===== config.mk =====
export PLATFORM = asap7
export DESIGN_NAME = inv_clarke_flat
export DESIGN_NICKNAME = d
export VERILOG_FILES = /design/src/rtl/inv_clarke_if.sv /design/src/rtl/inv_clarke.sv /design/src/flat_wrapper.sv
export SDC_FILE = /design/constraint.sdc
export NUM_CORES = 1
export LEC_CHECK = 0
export BUFFER_PORTS_ARGS = -buffer_cell BUFx2_ASAP7_75t_R
export CORE_AREA = 1.2 1.2 18.7 18.9
export CORNER = WC
export DETAILED_ROUTE_END_ITERATION = 7
export DIE_AREA = 0 0 19.9 20.1
export GPL_TIMING_DRIVEN = 0
export PLACE_DENSITY = 0.82
export RECOVER_POWER = 50
export SETUP_SLACK_MARGIN = 10.0
export SYNTH_ARGS = -nofsm -noshare
export SYNTH_HDL_FRONTEND = slang
export SYNTH_SLANG_ARGS = --single-unit

===== constraint.sdc =====
# times in ps, capacitances in fF
create_clock -name clk -period 1780 [get_ports clk]
set_input_delay 89 -clock clk [delete_from_list [all_inputs] [get_ports clk]]
set_output_delay 89 -clock clk [all_outputs]
set_load 0.5 [all_outputs]

===== src/rtl/inv_clarke_if.sv =====
`default_nettype none
// ============================================================================
// Module      : inv_clarke_if
// Description : Start/done handshake and data bus for the inverse Clarke
//               transform. The sat flag exists only when
//               INV_CLARKE_SATURATE_EN is defined.
// Revision    : 1.0 - initial release
// ============================================================================
interface inv_clarke_if #(
  parameter int D_WIDTH = 18
);
  logic signed [D_WIDTH-1:0] alpha;
  logic signed [D_WIDTH-1:0] beta;
  logic                      start;
  logic signed [D_WIDTH-1:0] a;
  logic signed [D_WIDTH-1:0] b;
  logic signed [D_WIDTH-1:0] c;
  logic                      busy;
  logic                      done;
`ifdef INV_CLARKE_SATURATE_EN
  logic                      sat;

  modport master (output alpha, beta, start, input a, b, c, busy, done, sat);
  modport slave  (input alpha, beta, start, output a, b, c, busy, done, sat);
`else
  modport master (output alpha, beta, start, input a, b, c, busy, done);
  modport slave  (input alpha, beta, start, output a, b, c, busy, done);
`endif
endinterface
`default_nettype wire


===== src/rtl/inv_clarke.sv =====
`default_nettype none
// ============================================================================
// Module      : inv_clarke
// Description : Inverse Clarke transform (alpha/beta -> a/b/c), signed
//               fixed point with Q_BITS fractional bits. Three-cycle
//               IDLE -> MUL -> ADD sequence behind a start/done handshake.
//               Define INV_CLARKE_SATURATE_EN to clamp b/c instead of
//               wrapping, and to enable the sat output.
// Revision    : 1.0 - initial release
// ============================================================================
module inv_clarke #(
  parameter int D_WIDTH = 18,
  parameter int Q_BITS  = 15
) (
  input  logic        clk,
  input  logic        rstb,
  inv_clarke_if.slave bus
);

  // sqrt(3)/2 scaled by 2^Q_BITS, floored (positive, so truncation == floor)
  localparam int c_k_int = $rtoi(0.86602540378 * (2.0 ** Q_BITS));
  localparam logic signed [D_WIDTH-1:0] c_k = D_WIDTH'(c_k_int);

  typedef enum logic [1:0] {
    S_IDLE = 2'd0,
    S_MUL  = 2'd1,
    S_ADD  = 2'd2
  } state_t;

  state_t r_state;
  state_t w_next_state;
  logic   w_accept;
  logic   w_busy;

  logic signed [D_WIDTH-1:0]   r_alpha;
  logic signed [D_WIDTH-1:0]   r_beta;
  logic signed [D_WIDTH-1:0]   r_half;
  logic signed [D_WIDTH-1:0]   r_m;
  logic signed [D_WIDTH-1:0]   r_a;
  logic signed [D_WIDTH-1:0]   r_b;
  logic signed [D_WIDTH-1:0]   r_c;
  logic                        r_done;

  logic signed [2*D_WIDTH-1:0] w_prod;
  logic signed [D_WIDTH-1:0]   w_m;
  logic signed [D_WIDTH+1:0]   w_neg_half;
  logic signed [D_WIDTH+1:0]   w_m_ext;
  logic signed [D_WIDTH+1:0]   w_b_sum;
  logic signed [D_WIDTH+1:0]   w_c_sum;
  logic signed [D_WIDTH-1:0]   w_b_out;
  logic signed [D_WIDTH-1:0]   w_c_out;

  // Full-width product; the arithmetic shift floors toward -inf. |m| never
  // exceeds 2^(D_WIDTH-1) because K < 2^Q_BITS, so D_WIDTH bits suffice.
  assign w_prod     = r_beta * c_k;
  assign w_m        = D_WIDTH'(w_prod >>> Q_BITS);

  // Sums are built two bits wider so the pre-reduction value is exact.
  assign w_neg_half = -((D_WIDTH+2)'(r_half));
  assign w_m_ext    = (D_WIDTH+2)'(r_m);
  assign w_b_sum    = w_neg_half + w_m_ext;
  assign w_c_sum    = w_neg_half - w_m_ext;

`ifdef INV_CLARKE_SATURATE_EN
  localparam logic signed [D_WIDTH+1:0] c_sum_max = {3'b000, {(D_WIDTH-1){1'b1}}};
  localparam logic signed [D_WIDTH+1:0] c_sum_min = {3'b111, {(D_WIDTH-1){1'b0}}};
  localparam logic signed [D_WIDTH-1:0] c_out_max = {1'b0, {(D_WIDTH-1){1'b1}}};
  localparam logic signed [D_WIDTH-1:0] c_out_min = {1'b1, {(D_WIDTH-1){1'b0}}};

  logic r_sat;
  logic w_sat;

  // Clamp b and c to the representable range and flag any clamp.
  always_comb begin
    w_b_out = D_WIDTH'(w_b_sum);
    w_c_out = D_WIDTH'(w_c_sum);
    w_sat   = 1'b0;
    if (w_b_sum > c_sum_max) begin
      w_b_out = c_out_max;
      w_sat   = 1'b1;
    end else if (w_b_sum < c_sum_min) begin
      w_b_out = c_out_min;
      w_sat   = 1'b1;
    end
    if (w_c_sum > c_sum_max) begin
      w_c_out = c_out_max;
      w_sat   = 1'b1;
    end else if (w_c_sum < c_sum_min) begin
      w_c_out = c_out_min;
      w_sat   = 1'b1;
    end
  end

  assign bus.sat = r_sat;
`else
  // Plain two's-complement wrap on reduction.
  assign w_b_out = D_WIDTH'(w_b_sum);
  assign w_c_out = D_WIDTH'(w_c_sum);
`endif

  // State register.
  always_ff @(posedge clk or negedge rstb) begin
    if (!rstb) begin
      r_state <= S_IDLE;
    end else begin
      r_state <= w_next_state;
    end
  end

  // Next-state decode; busy covers MUL and ADD, start is only seen in IDLE.
  always_comb begin
    w_next_state = r_state;
    w_accept     = 1'b0;
    w_busy       = 1'b1;
    case (r_state)
      S_IDLE: begin
        w_busy = 1'b0;
        if (bus.start) begin
          w_accept     = 1'b1;
          w_next_state = S_MUL;
        end
      end
      S_MUL:   w_next_state = S_ADD;
      S_ADD:   w_next_state = S_IDLE;
      default: w_next_state = S_IDLE;
    endcase
  end

  // Datapath: capture inputs, form half/m, then publish a/b/c with done.
  always_ff @(posedge clk or negedge rstb) begin
    if (!rstb) begin
      r_alpha <= '0;
      r_beta  <= '0;
      r_half  <= '0;
      r_m     <= '0;
      r_a     <= '0;
      r_b     <= '0;
      r_c     <= '0;
      r_done  <= 1'b0;
`ifdef INV_CLARKE_SATURATE_EN
      r_sat   <= 1'b0;
`endif
    end else begin
      r_done <= 1'b0;
`ifdef INV_CLARKE_SATURATE_EN
      r_sat  <= 1'b0;
`endif
      if (w_accept) begin
        r_alpha <= bus.alpha;
        r_beta  <= bus.beta;
      end
      if (r_state == S_MUL) begin
        r_half <= r_alpha >>> 1;
        r_m    <= w_m;
      end
      if (r_state == S_ADD) begin
        r_a    <= r_alpha;
        r_b    <= w_b_out;
        r_c    <= w_c_out;
        r_done <= 1'b1;
`ifdef INV_CLARKE_SATURATE_EN
        r_sat  <= w_sat;
`endif
      end
    end
  end

  assign bus.a    = r_a;
  assign bus.b    = r_b;
  assign bus.c    = r_c;
  assign bus.done = r_done;
  assign bus.busy = w_busy;

endmodule
`default_nettype wire


===== src/flat_wrapper.sv =====
// flat-port wrapper written by rule: the top's interface ports become plain ports
module inv_clarke_flat 
#(
  parameter int D_WIDTH = 18,
  parameter int Q_BITS  = 15
)
  (clk, rstb, bus_alpha, bus_beta, bus_start, bus_a, bus_b, bus_c, bus_busy, bus_done);
  inv_clarke_if #(.D_WIDTH(D_WIDTH)) bus_i ();
  input  logic clk;
  input  logic rstb;
  input wire logic [$bits(bus_i.alpha)-1:0] bus_alpha;
  input wire logic [$bits(bus_i.beta)-1:0] bus_beta;
  input wire logic [$bits(bus_i.start)-1:0] bus_start;
  output wire logic [$bits(bus_i.a)-1:0] bus_a;
  output wire logic [$bits(bus_i.b)-1:0] bus_b;
  output wire logic [$bits(bus_i.c)-1:0] bus_c;
  output wire logic [$bits(bus_i.busy)-1:0] bus_busy;
  output wire logic [$bits(bus_i.done)-1:0] bus_done;
  assign bus_i.alpha = bus_alpha;
  assign bus_i.beta = bus_beta;
  assign bus_i.start = bus_start;
  assign bus_a = bus_i.a;
  assign bus_b = bus_i.b;
  assign bus_c = bus_i.c;
  assign bus_busy = bus_i.busy;
  assign bus_done = bus_i.done;
  inv_clarke #(.D_WIDTH(D_WIDTH), .Q_BITS(Q_BITS)) u_core (.clk(clk), .rstb(rstb), .bus(bus_i));
endmodule

======== Yosys cells after proc, flatten, opt, wreduce, memory -nomap -nowiden ========
Cells that the tools add are included.
storage, ports and cells
  word-level logic and storage cells ...... 23
  register bits ........................... 128
  bits of input ports ..................... 39
  output and inout bits ................... 56
cells by class
  equality and inequality tests ........... 3
  reduce and logical (&&, ||, !) cells .... 1
  add/subtract/negate cells ............... 3
  muxes and demuxes ....................... 6
  multipliers ............................. 1
operator list
  cell                                                                   count
  18-bit by 16-bit multiplier with 33-bit output, second input constant  1
  18-bit adder                                                           1
  17-bit negation with 18-bit output                                     1
  18-bit subtractor                                                      1
  1-bit 2-to-1 mux                                                       4
  2-bit one-hot mux with 2 select lines                                  1
  2-bit by 1-bit equality test with 1-bit output, second input constant  1
  2-bit equality test, second input constant                             1
  2-bit logical NOT                                                      1
  2-bit 2-to-1 mux                                                       1
  2-bit inequality test, second input constant                           1

======== Depth between registers and ports, before layout ========
Gate-level depths: netlist (run 1).
  word-level depth ........................ 2
  depth in mapped cells ................... 24
  mapped depth without buffers ............ 23

======== Worst setup path after synthesis (run 1) ========
No wires, ideal clock.
  kind .................................... reg-to-reg
  start ................................... reg u_core.r_beta[8]
  end ..................................... reg u_core.r_m[16]
  period minus slack after synthesis ...... 1299.6 ps
  library setup time ...................... 39.3 ps
  slack ................................... 480.4 ps
  buffers on the path ..................... 3
  data required time ...................... 1740.7 ps
  arrival time ............................ 1260.3 ps
  stages on the path, launching flop included .. 23
  cells stage by stage .................... DFFASRHQNx1 -> BUFx2 -> BUFx2 -> OR2x2 -> BUFx2 -> INVx1 -> FAx1 -> INVx1 -> FAx1 -> INVx1 -> FAx1 -> FAx1 -> FAx1 -> OR2x2 -> MAJx2 -> MAJx2 -> MAJx2 -> MAJx2 -> MAJx2 -> OA21x2 -> OA21x2 -> OA211x2 -> AOI221x1
between the ends
  longest elaborated chain between the ends .. 1
ends and longest elaborated chain
  element                                         RTL line           text
  start: declaration                              inv_clarke.sv:36   logic signed [D_WIDTH-1:0] r_beta;
  start signal: assignment                        inv_clarke.sv:150  r_beta <= bus.beta;
  18-bit by 16-bit multiplier with 33-bit output  inv_clarke.sv:55   assign w_prod = r_beta * c_k;
  end signal: assignment                          inv_clarke.sv:154  r_m <= w_m;
  end: declaration                                inv_clarke.sv:38   logic signed [D_WIDTH-1:0] r_m;
Every way passes these cells.
A chain may end at the register's enable or synchronous reset.

======== Final worst setup path (run 1) ========
Ends and elaborated chain as after synthesis.

==> summary.txt, run 1 <==
Logic synthesis
  – Synth top area share: 25.94%
  – Netlist cell types: 39
  – Cell taking the most area after synthesis: DFFASRHQNx1
  – Register area share after synthesis: 25.94%
  – Synth Warn #: 1
  – Count leader, synth: INVx1
  – Top FF cell, synth: DFFASRHQNx1
  – Avg Synthesized Cell Area: 0.1317 sq um
  – Seq cells post-synth: 127
  – Syn Std Cell Area: 185.6 sq um
  – Syn Inst Count: 1409
  – Synth async-reset ratio: 100.0%
  – Area contributors post-synth: DFFASRHQNx1 26%, FAx1 14%, XNOR2x2 12%
  – Post-synth top cells: 226 x INVx1, 137 x XNOR2x2, 127 x DFFASRHQNx1

Hold path
  – Worst hold stages: 3
  – Hold WC Path Type: in2reg
  – Hold Crit Endpoint: u_core.r_beta[8]$_DFFE_PN0P_
  – Hold_sp: bus_beta[8]

STA
  – RSZ-0062 raised after global routing: false
  – # setup viols final: 0
  – Fin. max-slew vios: 103
  – Fin Setup TNS: 0 ps
  – Final hold vios: 0
  – Achievable Freq: 708.6 MHz
  – Worst Skew: 9.865 ps
  – Relative slew slack: -15.31%
  – Period utilisation layout: 79.29%
  – Tmin final: 1411 ps
  – Min setup slack post-route: 368.7 ps
  – Worst-margin pin slew: 369.0 ps

Setup path
  – CP Launch Type: flop
  – WP data required: 1868 ps
  – Worst r2r dst: u_core.r_m[16]$_DFFE_PN0P_
  – Worst EP arrival: 1500 ps
  – R2R Path Start: u_core.r_beta[8]$_DFFE_PN0P_
  – Crit-path max cell delay: 208 ps
  – Setup slack, reg-to-reg: 369 ps
  – R2R cell count: 22
  – CP Cell Sequence: BUFx2 -> BUFx2 -> OR2x2 -> BUFx2 -> INVx1 -> FAx1 -> INVx1 -> FAx1 -> INVx1 -> FAx1 -> FAx1 -> FAx1 -> OR2x2 -> MAJx2 -> MAJx2 -> MAJx2 -> MAJx2 -> MAJx2 -> OA21x2 -> OA21x2 -> OA211x2 -> AOI221x1
  – Slowest CP cell: FAx1
  – Setup CP Type: reg2reg
  – Critical path peak fanout: 10
  – Crit path capture type: flop

Placement
  – Routability congestion estimate: 0.5606
  – DP Worst Slack: 370.2 ps
  – # port buffers: 94
  – DP Wirelength: 2913 um

Drt
  – WL/cell: 1.924 um
  – Post-DRT Antenna Nets: 0
  – Drt total wl: 3522 um
  – 1st-iter DRT viols: 286
  – Vias per cell: 6.786
  – Iteration count of the initial detailed-routing pass: 6
  – Total number of vias: 12.43k
  – DRC: 0

Run status
  – Failing checks: slew limit
  – Status: complete, but fails checks

Layout
  – Fillers: 1533
  – Final net count: 1852
  – Share of cells above drive strength 1: 41.21%
  – Antenna diode count: 0
  – Synth-to-layout area growth: 13.81%

Floorplan
  – Ports: 95
  – Die Area: 400.0 sq um
  – Die Height: 20.10 um
  – Core ar.: 306.1 sq um
  – Rows: 65
  – Die Wd: 19.90 um
  – Initial Utilization: 60.63%

Clock tree
  – Post-CTS setup repair buffer count: 0
  – Clock latency at the later pin of the worst-skew pair: 127 ps
  – Clock root cell: BUFx4
  – CTS Buf Count: 17
  – Clock tree buffer depth: 2
  – CTS resizes: 0
  – Reg clk slew, reported paths: 26 ps
  – H-tree depth: 4
  – Clock sinks: 127
  – TritonCTS clock tree: built

Global routing
  – Vias in the first global route: 11.97k
  – Largest net degree at the start of global routing: 54
  – GRT Total Usage: 11.08%
  – Global-route wire length before repair: 5794 um
  – Overflow after GRT: 0

Flow run
  – Max cap viols: 0
[flip-flops by register name, indices dropped and copies added (netlist names)]
name	cells
u_core.r_state	2
u_core.bus.b	17
u_core.bus.a	18
u_core.bus.c	18
u_core.r_beta	18
u_core.r_half	17
u_core.r_alpha	18
u_core.r_m	18
u_core.bus.done	1
[stage by stage]
stage          utilization, %  instance area (sq um)  std cells  hold slack (ps)
2_1_floorplan               -                  191.1       1535            60.75
3_3_place_gp            65.91                  201.7       1759            95.10
3_5_place_dp            66.22                  202.7       1761            95.49
4_1_cts                 69.26                  212.0       1831            6.628
5_1_grt                 69.00                  211.2       1831            8.653
6_report                69.00                  211.2       1831            16.37
[logic make-up (layout without fill, tap and decap cells)]
family	count (synthesis)	in the layout	share of synthesized area [%]
DFF	127	127	25.94
buffers and inverters	315	481	8.940
AOI/OAI and AO/OA	270	270	15.24
xor gates and xnor gates	193	193	16.69
adders and majority gates	168	168	16.79
other	1	127	0.02357
and+or+nand+nor	335	335	16.37
[worst max-delay path: cells and delay by family, from the launching register on]
kind	cells	cell delay [ps]
simple gates	2	114
compound gates	4	159
flops	1	112
buf+inv	6	239
fa+ha+maj	10	743
[area by class of cell]
class | instances | area, sq um | share of cell area (%)
well taps | 130 | 3.791 | 1.795
plain buffers | 89 | 6.707 | 3.175
multi-input cells | 966 | 120.8 | 57.20
inverters | 226 | 9.885 | 4.680
repair buffers | 134 | 9.769 | 4.625
tie cells | 127 | 5.555 | 2.630
clock inverters | 15 | 3.193 | 1.512
clock buffers | 17 | 3.368 | 1.595
flip-flops and latches | 127 | 48.14 | 22.79
[how the worst max path moves through the flow]
stage                            endpoint  slack, ps                         start  cells after the start
2_1_floorplan  u_core.r_m[16]$_DFFE_PN0P_        480  u_core.r_beta[8]$_DFFE_PN0P_                     22
3_3_place_gp   u_core.r_m[16]$_DFFE_PN0P_        378  u_core.r_beta[8]$_DFFE_PN0P_                     22
3_5_place_dp   u_core.r_m[16]$_DFFE_PN0P_        370  u_core.r_beta[8]$_DFFE_PN0P_                     22
4_1_cts        u_core.r_m[16]$_DFFE_PN0P_        363  u_core.r_beta[8]$_DFFE_PN0P_                     22
5_1_grt        u_core.r_m[16]$_DFFE_PN0P_        307  u_core.r_beta[8]$_DFFE_PN0P_                     22
6_report       u_core.r_m[16]$_DFFE_PN0P_        369  u_core.r_beta[8]$_DFFE_PN0P_                     22
[cell usage in the layout (no fill, tap or decap), types with 4 or more instances in the layout]
master and count:
CKINVDCx6p67 4, AND4x1 8, OAI21x1 14, AND2x2 57, XNOR2x2 137, TIEHIx1 127
AND3x1 44, MAJx2 43, INVx1 226, NOR2x1 75, AO221x1 13, DFFASRHQNx1 127
OR4x1 8, AO21x1 112, OR2x2 49, OR3x1 13, XOR2x2 54, OA21x2 78
FAx1 125, BUFx10 16, BUFx2 220, NAND2x1 70, OA211x2 17, AOI21x1 23
[per-layer routing]
| layer | wire, um | part of all wire [%] | GRT usage, % | up-vias |
|---|---|---|---|---|
| M2 | 1130 | 32 | 23.91 | 7074 |
| M1 | - | - | - | 4588 |
| M6 | 0 | 0 | 0 | 0 |
| M3 | 1984 | 56 | 25.47 | 703 |
| M7 | 0 | 0 | 0 | - |
| M4 | 344 | 9.8 | 2.152 | 61 |
| M5 | 63 | 1.8 | 1.806 | 0 |
[repair_timing]
action	CTS	global route
hold endpoints to repair	62	0
endpoints found under the setup margin	0	0
hold buffers	38	0
Power of run 1 is not shown: default switching activity piles up to over one toggle a cycle in this logic, so the estimate is an artifact.
==> run 2, diff against run 1 <==
- CORE_AREA: 1.2 1.2 18.7 18.9 -> 1.2 1.2 19.6 19.8
- DIE_AREA: 0 0 19.9 20.1 -> 0 0 20.8 21
- PLACE_DENSITY: 0.82 -> 0.78
- clock period: 1780 -> 1275 ps (I/O delays scaled with it)
==> summary.txt, run 2 (synthesized netlist as in run 1, its figures left out) <==
STA
  – Worst-margin pin slew: 375.2 ps (+6.197 ps)
  – Relative slew slack: -17.25% (-1.9 points)
  – RSZ-0062 raised after global routing: true
  – Achievable Freq: 807.2 MHz (+14%)
  – Tmin final: 1239 ps (-172.5 ps)
  – Fin. max-slew vios: 108 (+4.9%)
  – Fin Hold WS: 17.21 ps (+0.8375 ps)
  – Final hold vios: 0 (unchanged)
  – # setup viols final: 0 (unchanged)
  – Worst Skew: 8.643 ps (-1.222 ps)
  – Period utilisation layout: 97.16% (+18 points)
  – Min setup slack post-route: 36.17 ps (-332.5 ps)

Run status
  – Status: complete, but fails checks
  – Failing checks: slew limit

Drt
  – Post-DRT Antenna Nets: 0 (unchanged)
  – Total number of vias: 13.00k (+4.6%)
  – DRC: 0 (unchanged)
  – 1st-iter DRT viols: 326 (+14%)
  – Drt total wl: 3748 um (+6.4%)
  – WL/cell: 1.931 um (+0.39%)
  – Vias per cell: 6.698 (-1.3%)
  – Iteration count of the initial detailed-routing pass: 4 (-2)

Placement
  – # port buffers: 94 (unchanged)
  – Routability congestion estimate: 0.5921 (+5.6%)
  – DP Worst Slack: -89.44 ps (-459.6 ps)
  – Area after DPL: 202.9 sq um (+0.11%)
  – DP Wirelength: 2956 um (+1.5%)

Clock tree
  – Clock tree buffer depth: 2 (unchanged)
  – CTS Buf Count: 17 (unchanged)
  – TritonCTS clock tree: built
  – Clock latency at the later pin of the worst-skew pair: 129 ps (+3 ps)
  – Clock root cell: BUFx4
  – H-tree depth: 4 (unchanged)
  – Reg clk slew, reported paths: 25 ps (about the same)
  – Clock sinks: 127 (unchanged)

Global routing
  – Vias in the first global route: 12.44k (+3.9%)
  – Largest net degree at the start of global routing: 55 (+1.9%)
  – Global-route wire length before repair: 6011 um (+3.7%)
  – GRT Total Usage: 10.60% (-0.48 points)
  – Overflow after GRT: 0 (unchanged)

Layout
  – Antenna diode count: 0 (unchanged)
  – Most common library cell in the layout ignoring fill and taps: BUFx2
  – Share of cells above drive strength 1: 44.71% (+3.5 points)
  – Highest-count cells in the layout ignoring fill and taps: 296 x BUFx2, 226 x INVx1, 137 x XNOR2x2
  – Fillers: 1667 (+8.7%)
  – Final net count: 1956 (+5.6%)
  – Final non-filler cell area: 219.8 sq um (+4.1%)
  – Synth-to-layout area growth: 18.43%

Floorplan
  – Die Wd: 20.80 um (+4.5%)
  – Die Height: 21 um (+4.5%)
  – Ports: 95 (unchanged)
  – Rows: 68 (+4.6%)
  – Die Area: 436.8 sq um (+9.2%)
  – Initial Utilization: 55.22% (-5.4 points)
  – Core ar.: 336.1 sq um (+9.8%)

Setup path
  – R2R Path Start: u_core.r_beta[9]$_DFFE_PN0P_
  – WP data required: 1368 ps (-501 ps)
  – Worst r2r dst: u_core.r_m[16]$_DFFE_PN0P_
  – Critical path launch point: u_core.r_beta[9]$_DFFE_PN0P_
  – CP Cell Sequence: BUFx3 -> BUFx6f -> OR2x2 -> BUFx2 -> FAx1 -> FAx1 -> INVx1 -> FAx1 -> INVx1 -> FAx1 -> INVx1 -> FAx1 -> XNOR2x2 -> OR5x1 -> OA211x2 -> OA21x2 -> OA21x2 -> OA21x2 -> OA211x2 -> AOI221x1
  – Slowest CP cell: FAx1
  – Setup CP Type: reg2reg
  – Worst EP arrival: 1331 ps (-168 ps)
  – Setup slack, reg-to-reg: 36 ps (-333 ps)
  – Crit path capture type: flop
  – R2R cell count: 20 (-9.1%)
  – Crit-path max cell delay: 110 ps (-98 ps)
  – CP Launch Type: flop
  – Critical path peak fanout: 10 (unchanged)
  – Most used cell, CP: FAx1

Hold path
  – Hold_sp: bus_alpha[9]
  – Hold Crit Endpoint: u_core.r_alpha[9]$_DFFE_PN0P_
  – Hold WC Path Type: in2reg
  – Worst hold stages: 4 (+1)

Flow run
  – Max cap viols: 0 (unchanged)
-- run 2: final cells by class --
| class | count | area (sq um) | share of cell area [%] |
|---|---|---|---|
| plain buffers | 88 | 7.319 | 3.330 |
| clock buffers | 19 | 3.747 | 1.705 |
| clock inverters | 13 | 2.712 | 1.234 |
| inverters | 226 | 9.885 | 4.498 |
| multi-input cells | 966 | 120.9 | 55.00 |
| flip-flops and latches | 127 | 48.14 | 21.90 |
| well taps | 136 | 3.966 | 1.804 |
| tie cells | 127 | 5.555 | 2.527 |
| repair buffers | 239 | 17.58 | 8.000 |
-- run 2: worst max-delay path: cells and delay by family, from the launching register on --
family          cells  cell delay [ps]
simple gates        2              103
xor+xnor            1               78
flops               1               94
fa+ha+maj           5              451
buf+inv             6              203
compound gates      6              273
-- run 2: per-stage QoR --
stage                     setup TNS (ps)  cells  utilization, %
after floorplan                        0   1535               -
final                                  0   1941           65.40
after global placement            -545.7   1765           60.09
after detailed placement          -724.6   1767           60.37
after global routing              -4.213   1941           65.40
after CTS                              0   1909           64.72
-- run 2: how the worst max path moves through the flow --
| stage | end | cells past startpoint | slack (ps) |
|---|---|---|---|
| after global placement | u_core.r_m[16]$_DFFE_PN0P_ | 24 | -74 |
| after floorplan | u_core.r_m[16]$_DFFE_PN0P_ | 24 | 11 |
| after global routing | u_core.r_m[16]$_DFFE_PN0P_ | 22 | -4 |
| final | u_core.r_m[16]$_DFFE_PN0P_ | 20 | 36 |
| after CTS | u_core.r_m[16]$_DFFE_PN0P_ | 18 | 9 |
| after detailed placement | u_core.r_m[13]$_DFFE_PN0P_ | 18 | -89 |
-- run 2: metal layers --
| metal | track usage, % | wire (um) |
|---|---|---|
| M2 | 22.45 | 1239 |
| M3 | 24.66 | 2116 |
| M4 | 1.630 | 304 |
| M5 | 2.250 | 87 |
| M6 | 0 | 0 |
| M7 | 0 | 0 |
-- run 2: repair_timing --
item	4_1_cts	5_1_grt
gates resized for setup	3	23
hold buffers	75	0
hold endpoints to repair	163	0
gates cloned	0	0
pin swaps	27	40
setup endpoints to repair	12	10
setup buffers	36	32
Power of run 2 is left out for the same reason.
